[src/rtl/alu_issue_stage.sv]
// alu_issue_stage: single-entry ALU issue stage with valid/ready handshakes on
// both sides. A bundle is latched in IDLE (or in HOLD while the previous result
// drains), evaluated in a one-cycle EXEC state and presented in HOLD until the
// consumer takes it.
//
// Optional feature macro: ALU_SLT_OVF_CORRECT_EN
//   defined   : SLT bit0 = diff[31] ^ signed overflow (true signed compare)
//   undefined : SLT bit0 = diff[31] (raw sign of the difference)
//
// state | meaning
// ------+-------------------------------------------------------------
// IDLE  | empty; in_ready=1, waiting for an input bundle
// EXEC  | latched bundle is evaluated; result registered on exit
// HOLD  | result presented (out_valid=1); in_ready follows out_ready
module alu_issue_stage (
    input  logic        clk,
    input  logic        reset_n,
    input  logic        in_valid,
    output logic        in_ready,
    input  logic [2:0]  in_op,
    input  logic [31:0] in_a,
    input  logic [31:0] in_b,
    output logic        out_valid,
    input  logic        out_ready,
    output logic [31:0] out_result,
    output logic        out_zero,
    output logic        out_ovf
);

    typedef enum logic [1:0] {
        st_idle,
        st_exec,
        st_hold
    } state_t;

    localparam logic [2:0] OP_AND  = 3'b000;
    localparam logic [2:0] OP_OR   = 3'b001;
    localparam logic [2:0] OP_ADD  = 3'b010;
    localparam logic [2:0] OP_XOR  = 3'b011;
    localparam logic [2:0] OP_NOR  = 3'b100;
    localparam logic [2:0] OP_SUB  = 3'b101;
    localparam logic [2:0] OP_SLT  = 3'b110;
    localparam logic [2:0] OP_SLTU = 3'b111;

    state_t      state;
    state_t      state_nxt;
    logic [2:0]  op_q;
    logic [31:0] a_q;
    logic [31:0] b_q;
    logic        accept;

    logic [31:0] sum;
    logic [32:0] diff_ext;
    logic        add_ovf;
    logic        sub_ovf;
    logic        slt_bit;
    logic [31:0] alu_res;
    logic        alu_ovf;

    assign accept = in_valid && in_ready;

    // State register; reset drops any in-flight bundle by returning to IDLE.
    always_ff @(posedge clk or negedge reset_n) begin
        if (!reset_n) begin
            state <= st_idle;
        end else begin
            state <= state_nxt;
        end
    end

    // Next-state and handshake outputs.
    always_comb begin
        state_nxt = state;
        in_ready  = 1'b0;
        out_valid = 1'b0;
        case (state)
            st_idle: begin
                in_ready = 1'b1;
                if (in_valid) begin
                    state_nxt = st_exec;
                end
            end
            st_exec: begin
                state_nxt = st_hold;
            end
            st_hold: begin
                out_valid = 1'b1;
                // Draining the result frees the operand latch in the same edge.
                in_ready  = out_ready;
                if (out_ready) begin
                    state_nxt = in_valid ? st_exec : st_idle;
                end
            end
            default: begin
                state_nxt = st_idle;
            end
        endcase
    end

    // Operand latch, loaded only on an accepted input transfer.
    always_ff @(posedge clk or negedge reset_n) begin
        if (!reset_n) begin
            op_q <= 3'b000;
            a_q  <= 32'd0;
            b_q  <= 32'd0;
        end else if (accept) begin
            op_q <= in_op;
            a_q  <= in_a;
            b_q  <= in_b;
        end
    end

    // Datapath: one adder and one 33-bit subtractor shared by SUB/SLT/SLTU.
    always_comb begin
        sum      = a_q + b_q;
        diff_ext = {1'b0, a_q} - {1'b0, b_q};
        add_ovf  = (a_q[31] == b_q[31]) && (sum[31] != a_q[31]);
        sub_ovf  = (a_q[31] != b_q[31]) && (diff_ext[31] != a_q[31]);
`ifdef ALU_SLT_OVF_CORRECT_EN
        slt_bit  = diff_ext[31] ^ sub_ovf;
`else
        slt_bit  = diff_ext[31];
`endif
        alu_res  = 32'd0;
        alu_ovf  = 1'b0;
        case (op_q)
            OP_AND:  alu_res = a_q & b_q;
            OP_OR:   alu_res = a_q | b_q;
            OP_ADD: begin
                alu_res = sum;
                alu_ovf = add_ovf;
            end
            OP_XOR:  alu_res = a_q ^ b_q;
            OP_NOR:  alu_res = ~(a_q | b_q);
            OP_SUB: begin
                alu_res = diff_ext[31:0];
                alu_ovf = sub_ovf;
            end
            OP_SLT: begin
                alu_res = {31'd0, slt_bit};
                alu_ovf = sub_ovf;
            end
            OP_SLTU: begin
                // Borrow out of the unsigned subtraction means a < b.
                alu_res = {31'd0, diff_ext[32]};
            end
            default: begin
                alu_res = 32'd0;
                alu_ovf = 1'b0;
            end
        endcase
    end

    // Result register, written only on leaving EXEC so HOLD keeps it stable.
    always_ff @(posedge clk or negedge reset_n) begin
        if (!reset_n) begin
            out_result <= 32'd0;
            out_zero   <= 1'b0;
            out_ovf    <= 1'b0;
        end else if (state == st_exec) begin
            out_result <= alu_res;
            out_zero   <= (alu_res == 32'd0);
            out_ovf    <= alu_ovf;
        end
    end

endmodule

[config.mk]
export PLATFORM = asap7
export DESIGN_NAME = alu_issue_stage
export DESIGN_NICKNAME = d
export VERILOG_FILES = /design/src/rtl/alu_issue_stage.sv
export SDC_FILE = /design/constraint.sdc
export NUM_CORES = 1
export LEC_CHECK = 0
export ABC_AREA = 1
export BUFFER_PORTS_ARGS = -buffer_cell BUFx2_ASAP7_75t_R
export CORE_ASPECT_RATIO = 0.5
export CORE_UTILIZATION = 56
export CORNER = TC
export CTS_BUF_LIST = BUFx2_ASAP7_75t_R BUFx4_ASAP7_75t_R BUFx8_ASAP7_75t_R
export DETAILED_ROUTE_END_ITERATION = 16
export PLACE_DENSITY = 0.78
export SYNTH_ARGS = -nofsm -noshare
export SYNTH_HDL_FRONTEND = slang
export SYNTH_SLANG_ARGS = --single-unit
[constraint.sdc]
# times in ps, capacitances in fF
create_clock -name clk -period 450 [get_ports clk]
set_input_delay 90 -clock clk [delete_from_list [all_inputs] [get_ports clk]]
set_output_delay 90 -clock clk [all_outputs]
set_load 2 [all_outputs]
# Word level (Yosys, flattened, before mapping)
# Cells that the tools add are included.
# word_totals
regBits	103
word_cells	44
out_inout_bits	36
in_bits	71
# op_classes
reduce_logical	8
mux	8
add_sub_neg	2
n_eq_ne	15
bitwise	4
# op_table
operator	count
32-bit case mux with 8 select lines	1
32-bit by 32-bit subtractor with 33-bit output	1
32-bit adder	1
32-bit bitwise AND	1
32-bit zero test	1
32-bit inverter	1
32-bit bitwise OR	1
32-bit bitwise XOR	1
3-bit equality test, second input constant	4
3-bit by 2-bit equality test with 1-bit output, second input constant	2
2-bit case mux with 3 select lines	1
2-bit 2-to-1 mux	2
2-bit inequality test, second input constant	2
1-bit case mux with 2 select lines	2
3-bit by 1-bit equality test with 1-bit output, second input constant	1
1-bit logical AND	3
3-bit zero test	1
1-bit inequality test	3
2-bit by 1-bit equality test with 1-bit output, second input constant	1
2-bit equality test, second input constant	1
2-bit zero test	1
1-bit 2-to-1 mux	2
2-bit AND reduction	1
2-bit OR reduction	1
1-bit equality test	1

# Longest topological paths before layout
# Gate-level depths: netlist (run 1).
# depth
depth_word	4
mapped_depth	18
mapped_depth_nobuf	18

# Least setup slack after synthesis (run 1)
# Ideal clock, no wire load.
# synth_timing
path_kind	register to register
start	register a_q[0]
end	register out_zero
arrival_time_ps	396.4
stages_incl_launch_ff	17
setup_ps	23.2
setup_slack_ps	30.4
cell_sequence	DFFASRHQNx1 NAND2x1 INVx1 FAx1 OAI21x1 AOI21x1 NAND2x2 AOI21x1 NAND2x1 OAI21x1 AND2x2 NOR2x1 NOR2x1 NAND2x1 NOR3x1 NAND2x1 OAI21x1
# synth_between
elab_chain_len	4
elab_cells_between_ends	8
# synth_rtl
item	line	text
start: declaration	48	logic [31:0] a_q;
start signal: assignment	108	a_q <= in_a;
branches (longest 2 deep; another with 32-bit by 32-bit subtractor with 33-bit output)	-	
32-bit case mux with 8 select lines *	126	case (op_q)
32-bit zero test *	162	out_zero <= (alu_res == 32'd0);
end signal: assignment	162	
end: declaration	26	output logic out_zero,
# Mark *: on every way between the ends.
# A chain may end at the register's enable or synchronous reset.

# Worst setup path in the final report (run 1)
# Same ends and word-level chain as after synthesis.

==> impl_metrics.env, run 1 <==
export IMPL_powerDensity_mw_per_mm2=13300
export IMPL_coreArea_sq_um=313
export IMPL_nets=1876
export IMPL_required_ps=494
export IMPL_ys_warn_count=1
export IMPL_place_ws_ps=15.5
export IMPL_final_cell_mix="NOR2x1, INVx1, NAND2x1"
export IMPL_grtUsageTotal_pct=14.5
export IMPL_slew_headroom_pct=48.3
export IMPL_yosys_most_used_dff="DFFASRHQNx1"
export IMPL_root_buffer="BUFx8"
export IMPL_slew_viol_final=0
export IMPL_worst_path_max_delay_cell="DFFASRHQNx1"
export IMPL_reg2reg_to="out_zero"
export IMPL_rr_startpoint="a_q[0]"
export IMPL_finalHoldViolations=0
export IMPL_yosysTopAreaCellShare_pct=21.9
export IMPL_yosysSeqAreaShare_pct=21.9
export IMPL_hold_buffers=0
export IMPL_critPathKind="flop to flop"
export IMPL_gp_congestion=0.657
export IMPL_p_leak_uw=0.136
export IMPL_cts_sinks=103
export IMPL_post_synth_cell_area_avg_sq_um=0.113
export IMPL_port_buffers=106
export IMPL_status="complete, no violations"
export IMPL_placed_cells=1907
export IMPL_netlist_area_sq_um=179
export IMPL_drtAntennaViolNets=0
export IMPL_total_power_uw=2630
export IMPL_place_hpwl_um=3980
export IMPL_hp_class="primary input to asynchronous set/reset pin"
export IMPL_yosysTopAreaCell="DFFASRHQNx1"
export IMPL_power_frac_comb_pct=75.4
export IMPL_drv_cap=0
export IMPL_multi_input_comb_area_sq_um=124
export IMPL_finalSetupViolations=0
export IMPL_layout_commonest_cell="NOR2x1"
export IMPL_drc_errors=0
export IMPL_cts_setup_buffers=0
export IMPL_cp_data_arrival_time_ps=477
export IMPL_final_cell_area_sq_um=198
export IMPL_seq_power_share_pct=16.9
export IMPL_die_y_um=14.6
export IMPL_fin_crit_sh_pct=96.2
export IMPL_syn2layout_area_growth_pct=10.8
export IMPL_routed_via_density=7.71
export IMPL_rows=46
export IMPL_drt_iter0_markers=343
export IMPL_path_cells="NOR2x1 -> INVx1 -> FAx1 -> NAND2x1 -> AOI21x1 -> AOI21x1 -> NOR2x1 -> NOR2x1 -> NOR2x1 -> NOR2x1 -> AND2x2 -> OAI21x1 -> NOR2x1 -> NAND2x1 -> NOR2x1 -> NAND3x1 -> OAI21x1"
export IMPL_wirelength_um=4760
export IMPL_netlist_instances=1585
export IMPL_synth_ff_latch_count=103
export IMPL_crit_path_end_kind="flop"
export IMPL_cts_buffer_depth=2
export IMPL_reg2reg_slack_ps=17
export IMPL_die_w_um=27.3
export IMPL_placed_area_sq_um=194
export IMPL_grt_pass1_wl_um=7080
export IMPL_firstDrtPassIters=6
export IMPL_grt_max_degree=50
export IMPL_rsz0062_at_grt="no"
export IMPL_yosys_top_cells_area="DFFASRHQNx1, NOR2x1, OAI21x1"
export IMPL_overflow=0
export IMPL_clk_latency_ps=63
export IMPL_crit_path_max_incr_delay_ps=71
export IMPL_wl_per_cell_um=2.47
export IMPL_drive_above_1_share_pct=21.0
export IMPL_die_area_sq_um=399
export IMPL_dr_total_vias=14800
export IMPL_timing_fmax_ghz=2.31
export IMPL_h_tree_depth=3
export IMPL_ys_types=39
export IMPL_fin_skew_ps=6.36
export IMPL_worst_pin_slew_ps=166
export IMPL_nFillCells=1852
export IMPL_p_int_uw=1160
export IMPL_critPathMaxFanout=4
export IMPL_grt_pass1_vias=12500
export IMPL_clkTransAtPathRegs_ps=24
export IMPL_n_antenna_cell=0
export IMPL_peakVddDrop_uv=4060
export IMPL_start_util_pct=57.0
export IMPL_finalNonFillerCells=1924
export IMPL_tns_ps=0
export IMPL_async_reset_ff_share_pct=100
export IMPL_io_pins=107
export IMPL_seqCellArea_sq_um=39.0
export IMPL_cts_resized=0
export IMPL_p_sw_share_pct=56.1
export IMPL_clkPwrFrac_pct=7.7
export IMPL_timing_final_ws_setup_ps=17.1
export IMPL_fin_crit_ps=433
export IMPL_netSwitchingPower_uw=1480
export IMPL_cts_tree="built"
export IMPL_crit_path_start_kind="flop"
export IMPL_cts_buffers_inserted=9
export IMPL_r2r_cells=17
export IMPL_cpMostUsedCell="NOR2x1"
## synthesized netlist by cell type (all sizes together) (8+ instances only)
| cell | count |
|---|---|
| NOR2 | 256 |
| INV | 221 |
| NAND2 | 208 |
| OAI21 | 171 |
| AOI21 | 153 |
| AO21 | 141 |
| DFFASRHQN | 103 |
| BUF | 68 |
| AND2 | 60 |
| AND3 | 59 |
| XOR2 | 38 |
| XNOR2 | 17 |
| NAND3 | 16 |
| OA21 | 16 |
| OA211 | 12 |
| AO221 | 11 |
| OR3 | 9 |
| NOR3 | 8 |
## cell families after synthesis
kind of cell	after synthesis	synth area share [%]
AOI/OAI and AO/OA	512	31.4
xor gates and xnor gates	55	4.95
adders and majority gates	5	0.449
buffers and inverters	289	8.96
DFF	103	21.9
other	1	0.0245
and+or+nand+nor	620	32.3
## per-stage QoR
stage | utilization [%] | hold WS (ps)
after floorplan | - | 54.8
after global placement | 62.1 | 58.7
after detailed placement | 62.1 | 60.3
after CTS | 63.2 | 42.7
after global routing | 63.2 | 42.5
final | 63.2 | 42.8
## how the worst max path moves through the flow
| stage | start | endpoint | slack [ps] | depth (start not counted) |
|---|---|---|---|---|
| final | a_q[0] | out_zero | 17 | 17 |
| after global routing | b_q[5] | out_zero | 4 | 15 |
| after CTS | a_q[0] | out_zero | 13 | 17 |
| after detailed placement | a_q[0] | out_zero | 16 | 17 |
| after global placement | a_q[0] | out_zero | 23 | 17 |
| after floorplan | a_q[0] | out_zero | 30 | 16 |
## area by class of cell
type	count	area share, %
Tap cell	116	1.71
Timing Repair Buffer	173	7.14
Sequential cell	103	19.7
Tie cell	103	2.28
Clock buffer	10	0.884
Multi-Input combinational cell	1192	62.4
Inverter	221	5.03
Clock inverter	6	0.803
## power by group through the flow
stage	clock [uW]	combinational [uW]	sequential [uW]
after global routing	212	2060	450
after CTS	203	1960	444
final	204	1990	444
after detailed placement	0	1960	450
after global placement	0	1950	449
after floorplan	0	1670	426
## sequential cells by signal (all words and copies together), names as in the netlist
signal      cells
op_q            3
b_q            32
out_result     32
state           2
out_zero        1
out_ovf         1
a_q            32
## worst max-delay path: cells and delay by family (launching register included)
| kind | cells | cell delay [ps] |
|---|---|---|
| buffers and inverters | 1 | 21 |
| AOI/OAI and AO/OA | 4 | 85 |
| adders and majority gates | 1 | 27 |
| DFF | 1 | 71 |
| and+or+nand+nor | 11 | 208 |
## layer usage
layer / track usage, % / routed length (um) / share of wire, % / up-vias
M1: - / - / - / 5450
M2: 37.5 / 1700 / 36 / 7907
M3: 25.6 / 2050 / 43 / 1353
M4: 5.77 / 897 / 19 / 123
M5: 2.14 / 98 / 2.1 / 8
M6: 0 / 9 / 0.19 / 0
M7: 0 / 0 / 0 / -
Note: power is estimated with default switching activity, not from simulation.
==> run 2, diff against run 1 <==
--- a/config.mk
+++ b/config.mk
@@ -13,6 +13,7 @@
 export CTS_BUF_LIST = BUFx2_ASAP7_75t_R BUFx4_ASAP7_75t_R BUFx8_ASAP7_75t_R
 export DETAILED_ROUTE_END_ITERATION = 16
 export PLACE_DENSITY = 0.78
+export REMOVE_ABC_BUFFERS = 1
 export SYNTH_ARGS = -nofsm -noshare
 export SYNTH_HDL_FRONTEND = slang
 export SYNTH_SLANG_ARGS = --single-unit
==> run 2 against run 1 <==
Non-clock buffer count up 5; total power down 0.37%; clock skew down 2.2 ps; global-route usage down 0.36 points; sequential cell count unchanged; count of clock-buffer cells in the layout unchanged; fmax up 1.3%; core utilization down 0.16 points; clock power down 5%; worst setup slack better by 5.7 ps; combinational power about the same; sequential share of layout area up 0.051 points; critical path type unchanged; critical endpoint unchanged; largest power group unchanged; highest routed layer unchanged.
==> impl_metrics.env, run 2 (synthesis gave the netlist of run 1 again) <==
export IMPL_port_buffers=106
export IMPL_critPathMaxFanout=4
export IMPL_drt_iter0_markers=280
export IMPL_top_regs="a_q (32), b_q (32), out_result (32)"
export IMPL_cts_sinks=103
export IMPL_root_buffer="BUFx8"
export IMPL_worst_pin_slew_ps=169
export IMPL_cts_setup_buffers=0
export IMPL_m3WireLength_um=1930
export IMPL_gp_congestion=0.640
export IMPL_fin_crit_ps=427
export IMPL_rows=46
export IMPL_drc_errors=0
export IMPL_fin_crit_sh_pct=95.0
export IMPL_slew_viol_final=0
export IMPL_crit_path_end_kind="flop"
export IMPL_fin_hold_ws_ps=35.2
export IMPL_cts_tree="built"
export IMPL_place_hpwl_um=3800
export IMPL_coreArea_sq_um=313
export IMPL_clkTransAtPathRegs_ps=22
export IMPL_crit_path_max_incr_delay_ps=76
export IMPL_drv_cap=0
export IMPL_routed_via_density=7.59
export IMPL_cts_buffers_inserted=9
export IMPL_wirelength_um=4560
export IMPL_required_ps=496
export IMPL_slew_headroom_pct=47.2
export IMPL_die_area_sq_um=399
export IMPL_io_pins=107
export IMPL_layout_commonest_cell="NOR2x1"
export IMPL_firstDrtPassIters=4
export IMPL_finalHoldViolations=0
export IMPL_worst_path_max_delay_cell="DFFASRHQNx1"
export IMPL_path_cells="NOR2x1 -> INVx1 -> FAx1 -> NAND2x1 -> AOI21x1 -> AOI21x1 -> NOR2x1 -> NOR2x1 -> NOR2x1 -> NOR2x1 -> AND2x2 -> OAI21x1 -> NOR2x1 -> NAND2x1 -> NOR2x1 -> NAND3x1 -> OAI21x1"
export IMPL_timing_final_ws_setup_ps=22.7
export IMPL_clk_latency_ps=62
export IMPL_nets=1881
export IMPL_grtUsageTotal_pct=14.1
export IMPL_hold_buffers=0
export IMPL_drtAntennaViolNets=0
export IMPL_total_power_uw=2620
export IMPL_wl_m2_um=1610
export IMPL_critPathKind="flop to flop"
export IMPL_placed_cells=1913
export IMPL_finalSetupViolations=0
export IMPL_peakVddDrop_uv=3750
export IMPL_cpMostUsedCell="NOR2x1"
export IMPL_die_w_um=27.3
export IMPL_syn2layout_area_growth_pct=10.5
export IMPL_timing_fmax_ghz=2.34
export IMPL_place_ws_ps=25.3
export IMPL_overflow=0
export IMPL_drive_above_1_share_pct=21.2
export IMPL_die_y_um=14.6
export IMPL_hp_class="primary input to asynchronous set/reset pin"
export IMPL_powerDensity_mw_per_mm2=13300
export IMPL_fin_skew_ps=4.16
export IMPL_grt_max_degree=50
export IMPL_crit_path_start_kind="flop"
export IMPL_finalNonFillerCells=1929
export IMPL_cts_buffer_depth=2
export IMPL_wl_per_cell_um=2.36
export IMPL_route_m4_wl_um=915
export IMPL_final_util_pct=63.0
export IMPL_start_util_pct=57.0
export IMPL_h_tree_depth=3
export IMPL_rsz0062_at_grt="no"
export IMPL_dr_total_vias=14600
export IMPL_cp_data_arrival_time_ps=473
export IMPL_final_cell_mix="NOR2x1, INVx1, NAND2x1"
export IMPL_n_antenna_cell=0
export IMPL_grt_pass1_vias=12900
export IMPL_status="complete, no violations"
export IMPL_p_leak_uw=0.135
export IMPL_grt_pass1_wl_um=6910
export IMPL_cts_resized=0
## run 2: stage by stage
step | setup TNS [ps] | instance area, sq um
after floorplan | -4568 | 177
after global placement | 0 | 195
after detailed placement | 0 | 195
after CTS | 0 | 197
after global routing | 0 | 197
final | 0 | 197
## run 2: power by group
part	leakage, uW	internal, uW	switching [uW]
logic	0.115	718	1280
clock network	0.00320	84.5	109
registers	0.0174	355	80.9
## run 2: worst max-delay path: cells and delay by family (launching register included)
kind                       cells  cell delay, ps
and+or+nand+nor               11             205
buffers and inverters          1              22
DFF                            1              76
AOI/OAI and AO/OA              4              81
adders and majority gates      1              27
## run 2: per-layer routing
metal	vias up	global-route usage, %	part of all wire [%]
M1	5459	-	-
M2	7806	35.4	35
M3	1240	24.7	42
M4	125	6.96	20
M5	4	2.41	2.2
M6	0	0	0.066
M7	-	0	0
## run 2: cell type report
| type | count | area, sq um |
|---|---|---|
| tie cells | 103 | 4.51 |
| clock inverters | 6 | 0.860 |
| clock buffers | 10 | 1.75 |
| inverters | 221 | 9.97 |
| fillers | 1855 | 116 |
| repair buffers | 178 | 14.3 |
| well taps | 116 | 3.38 |
| flip-flops and latches | 103 | 39.0 |
| multi-input cells | 1192 | 124 |
## run 2: path summary, 6_finish.rpt
check                               startpoint        endpoint  slack, ps  cells past startpoint
min in group clk                      in_b[25]         b_q[25]         46                      2
worst min-delay path                   reset_n         a_q[25]         35                      1
worst max-delay path                    a_q[0]        out_zero         23                     17
max in group asynchronous              reset_n          a_q[4]        302                      2
worst max register to register          a_q[0]        out_zero         23                     17
worst min register to register  out_result[14]  out_result[14]         57                      1
==> run 3, diff against run 2 <==
--- a/config.mk
+++ b/config.mk
@@ -5,7 +5,6 @@
 export SDC_FILE = /design/constraint.sdc
 export NUM_CORES = 1
 export LEC_CHECK = 0
-export ABC_AREA = 1
 export BUFFER_PORTS_ARGS = -buffer_cell BUFx2_ASAP7_75t_R
 export CORE_ASPECT_RATIO = 0.5
 export CORE_UTILIZATION = 56
==> run 3 against run 2 <==
Sequential power barely moved; highest routed layer unchanged; the flow now finishes with violations (negative setup slack); total power is 14% higher; critical path depth fell by 1; clock skew grew 0.50 ps; largest cell class unchanged.
==> impl_metrics.env, run 3 <==
export IMPL_port_buffers=106
export IMPL_wl_per_cell_um=2.45
export IMPL_peakVddDrop_uv=4230
export IMPL_crit_path_start_kind="flop"
export IMPL_hold_buffers=0
export IMPL_ys_warn_count=1
export IMPL_rows=44
export IMPL_hp_class="primary input to asynchronous set/reset pin"
export IMPL_timing_final_ws_setup_ps=-88.5
export IMPL_drt_iter0_markers=535
export IMPL_post_synth_cell_area_avg_sq_um=0.120
export IMPL_critPathMaxFanout=4
export IMPL_wirelength_um=4870
export IMPL_die_area_sq_um=373
export IMPL_gp_congestion=0.677
export IMPL_io_pins=107
export IMPL_dr_total_vias=16100
export IMPL_grt_pass1_vias=14700
export IMPL_timing_fmax_ghz=1.86
export IMPL_slew_headroom_pct=32.9
export IMPL_clk_latency_ps=61
export IMPL_fin_skew_ps=4.66
export IMPL_root_buffer="BUFx8"
export IMPL_violations="negative setup slack"
export IMPL_nFillCells=1444
export IMPL_seqCellArea_sq_um=39.0
export IMPL_async_reset_ff_share_pct=100
export IMPL_drtAntennaViolNets=0
export IMPL_netlist_area_sq_um=166
export IMPL_drv_cap=0
export IMPL_n_antenna_cell=0
export IMPL_cts_tree="built"
export IMPL_cts_buffers_inserted=9
export IMPL_grt_max_degree=53
export IMPL_grt_pass1_wl_um=7470
export IMPL_rsz0062_at_grt="yes"
export IMPL_final_cell_mix="BUFx3, AO21x1, INVx1"
export IMPL_yosysTopAreaCellShare_pct=23.5
export IMPL_tns_ps=-373
export IMPL_cp_data_arrival_time_ps=578
export IMPL_ys_types=45
export IMPL_status="finished, violations left"
export IMPL_grtUsageTotal_pct=15.7
export IMPL_crit_path_end_kind="flop"
export IMPL_fin_crit_ps=539
export IMPL_p_leak_uw=0.174
export IMPL_top_regs="a_q (32), b_q (32), out_result (32)"
export IMPL_fin_hold_ws_ps=34.7
export IMPL_coreArea_sq_um=289
export IMPL_die_w_um=26.3
export IMPL_worst_pin_slew_ps=215
export IMPL_yosys_most_used_dff="DFFASRHQNx1"
export IMPL_clkTransAtPathRegs_ps=23
export IMPL_cts_sinks=103
export IMPL_firstDrtPassIters=6
export IMPL_syn2layout_area_growth_pct=28.0
export IMPL_place_hpwl_um=3930
export IMPL_slew_viol_final=0
export IMPL_drc_errors=0
export IMPL_yosysSeqAreaShare_pct=23.5
export IMPL_fin_crit_sh_pct=120
export IMPL_netlist_instances=1382
export IMPL_die_y_um=14.2
export IMPL_yosys_top_cells_area="DFFASRHQNx1, AO21x1, NOR2x1"
export IMPL_multi_input_comb_area_sq_um=114
export IMPL_r2r_cells=16
export IMPL_start_util_pct=57.4
export IMPL_overflow=0
export IMPL_required_ps=489
export IMPL_layout_commonest_cell="BUFx3"
export IMPL_routed_via_density=8.12
export IMPL_synth_ff_latch_count=103
export IMPL_powerDensity_mw_per_mm2=14100
export IMPL_h_tree_depth=3
export IMPL_cts_buffer_depth=2
export IMPL_finalHoldViolations=0
export IMPL_post_synth_top_count_cell="AO21x1"
export IMPL_yosysTopAreaCell="DFFASRHQNx1"
export IMPL_nets=1966
export IMPL_drive_above_1_share_pct=48.5
export IMPL_critPathKind="flop to flop"
export IMPL_finalSetupViolations=14
export IMPL_ys_top_cells_by_count="AO21x1, INVx1, DFFASRHQNx1, NOR2x1, BUFx2"
run 3: routing by layer:
| metal | wire length [um] | share of wire [%] | up-vias | GRT usage [%] |
|---|---|---|---|---|
| M1 | - | - | 5794 | - |
| M2 | 1460 | 30 | 8496 | 34.2 |
| M3 | 2330 | 48 | 1602 | 32.3 |
| M4 | 885 | 18 | 231 | 5.82 |
| M5 | 185 | 3.8 | 5 | 3.87 |
| M6 | 5 | 0.10 | 0 | 0 |
| M7 | 0 | 0 | - | 0 |
run 3: cell families after synthesis:
kind of cell	count (synthesis)	synth area share (%)
xor gates and xnor gates	71	6.89
other	1	0.0264
adders and majority gates	37	3.02
AOI/OAI and AO/OA	449	31.0
and+or+nand+nor	501	27.7
buffers and inverters	220	7.84
DFF	103	23.5
run 3: worst paths after layout:
| check | from | endpoint | slack (ps) |
|---|---|---|---|
| setup / recovery | a_q[0] | out_zero | -89 |
| hold / removal | reset_n | b_q[7] | 35 |
| setup reg to reg | a_q[0] | out_zero | -89 |
| hold reg to reg | out_result[2] | out_result[2] | 58 |
| max in group asynchronous | reset_n | a_q[27] | 304 |
| min in group clk | in_a[3] | a_q[3] | 46 |
run 3: final cells by class:
type / count / share of cell area (%)
Tie cell: 103 / 2.12
Timing Repair Buffer: 505 / 21.1
Sequential cell: 103 / 18.4
Multi-Input combinational cell: 1058 / 53.8
Inverter: 113 / 2.35
Clock buffer: 10 / 0.776
Tap cell: 88 / 1.21
Clock inverter: 6 / 0.261
run 3: where the power goes:
group	switching, uW	leakage, uW	internal (uW)	total, uW
combinational	1120	0.153	1240	2370
clock	103	0.00288	77.7	180
sequential	67.7	0.0180	369	437
run 3: repair_timing:
item                                   in CTS  in global routing
setup buffers                              17                 12
pin swaps                                  45                 26
resized for setup                          14                  8
endpoints found under the hold margin       0                  0
setup endpoints to repair                  13                 16
run 3: through the flow:
stage	power [uW]	worst slack, ps	instance area, sq um	util (%)	instances
floorplan	1890	-254	162	-	1377
finish	2980	-88.5	212	73.5	1986
global route	3060	-100	212	73.5	1986
CTS	2930	-85.3	211	73.2	1977
global placement	2670	-93.6	207	71.6	1945
detailed placement	2700	-105	207	71.6	1945
run 3: critical path, cell delays in order (launching register included):
cell	delay, ps
DFFASRHQNx1	68
BUFx3	26
OR2x2	27
FAx1	30
MAJx2	35
AOI21x1	12
OA21x2	33
BUFx6f	22
BUFx6f	16
OA21x2	25
OA21x2	26
AO21x1	21
AO221x1	30
AO222x2	42
OR5x1	45
OR4x1	39
OAI22x1	15
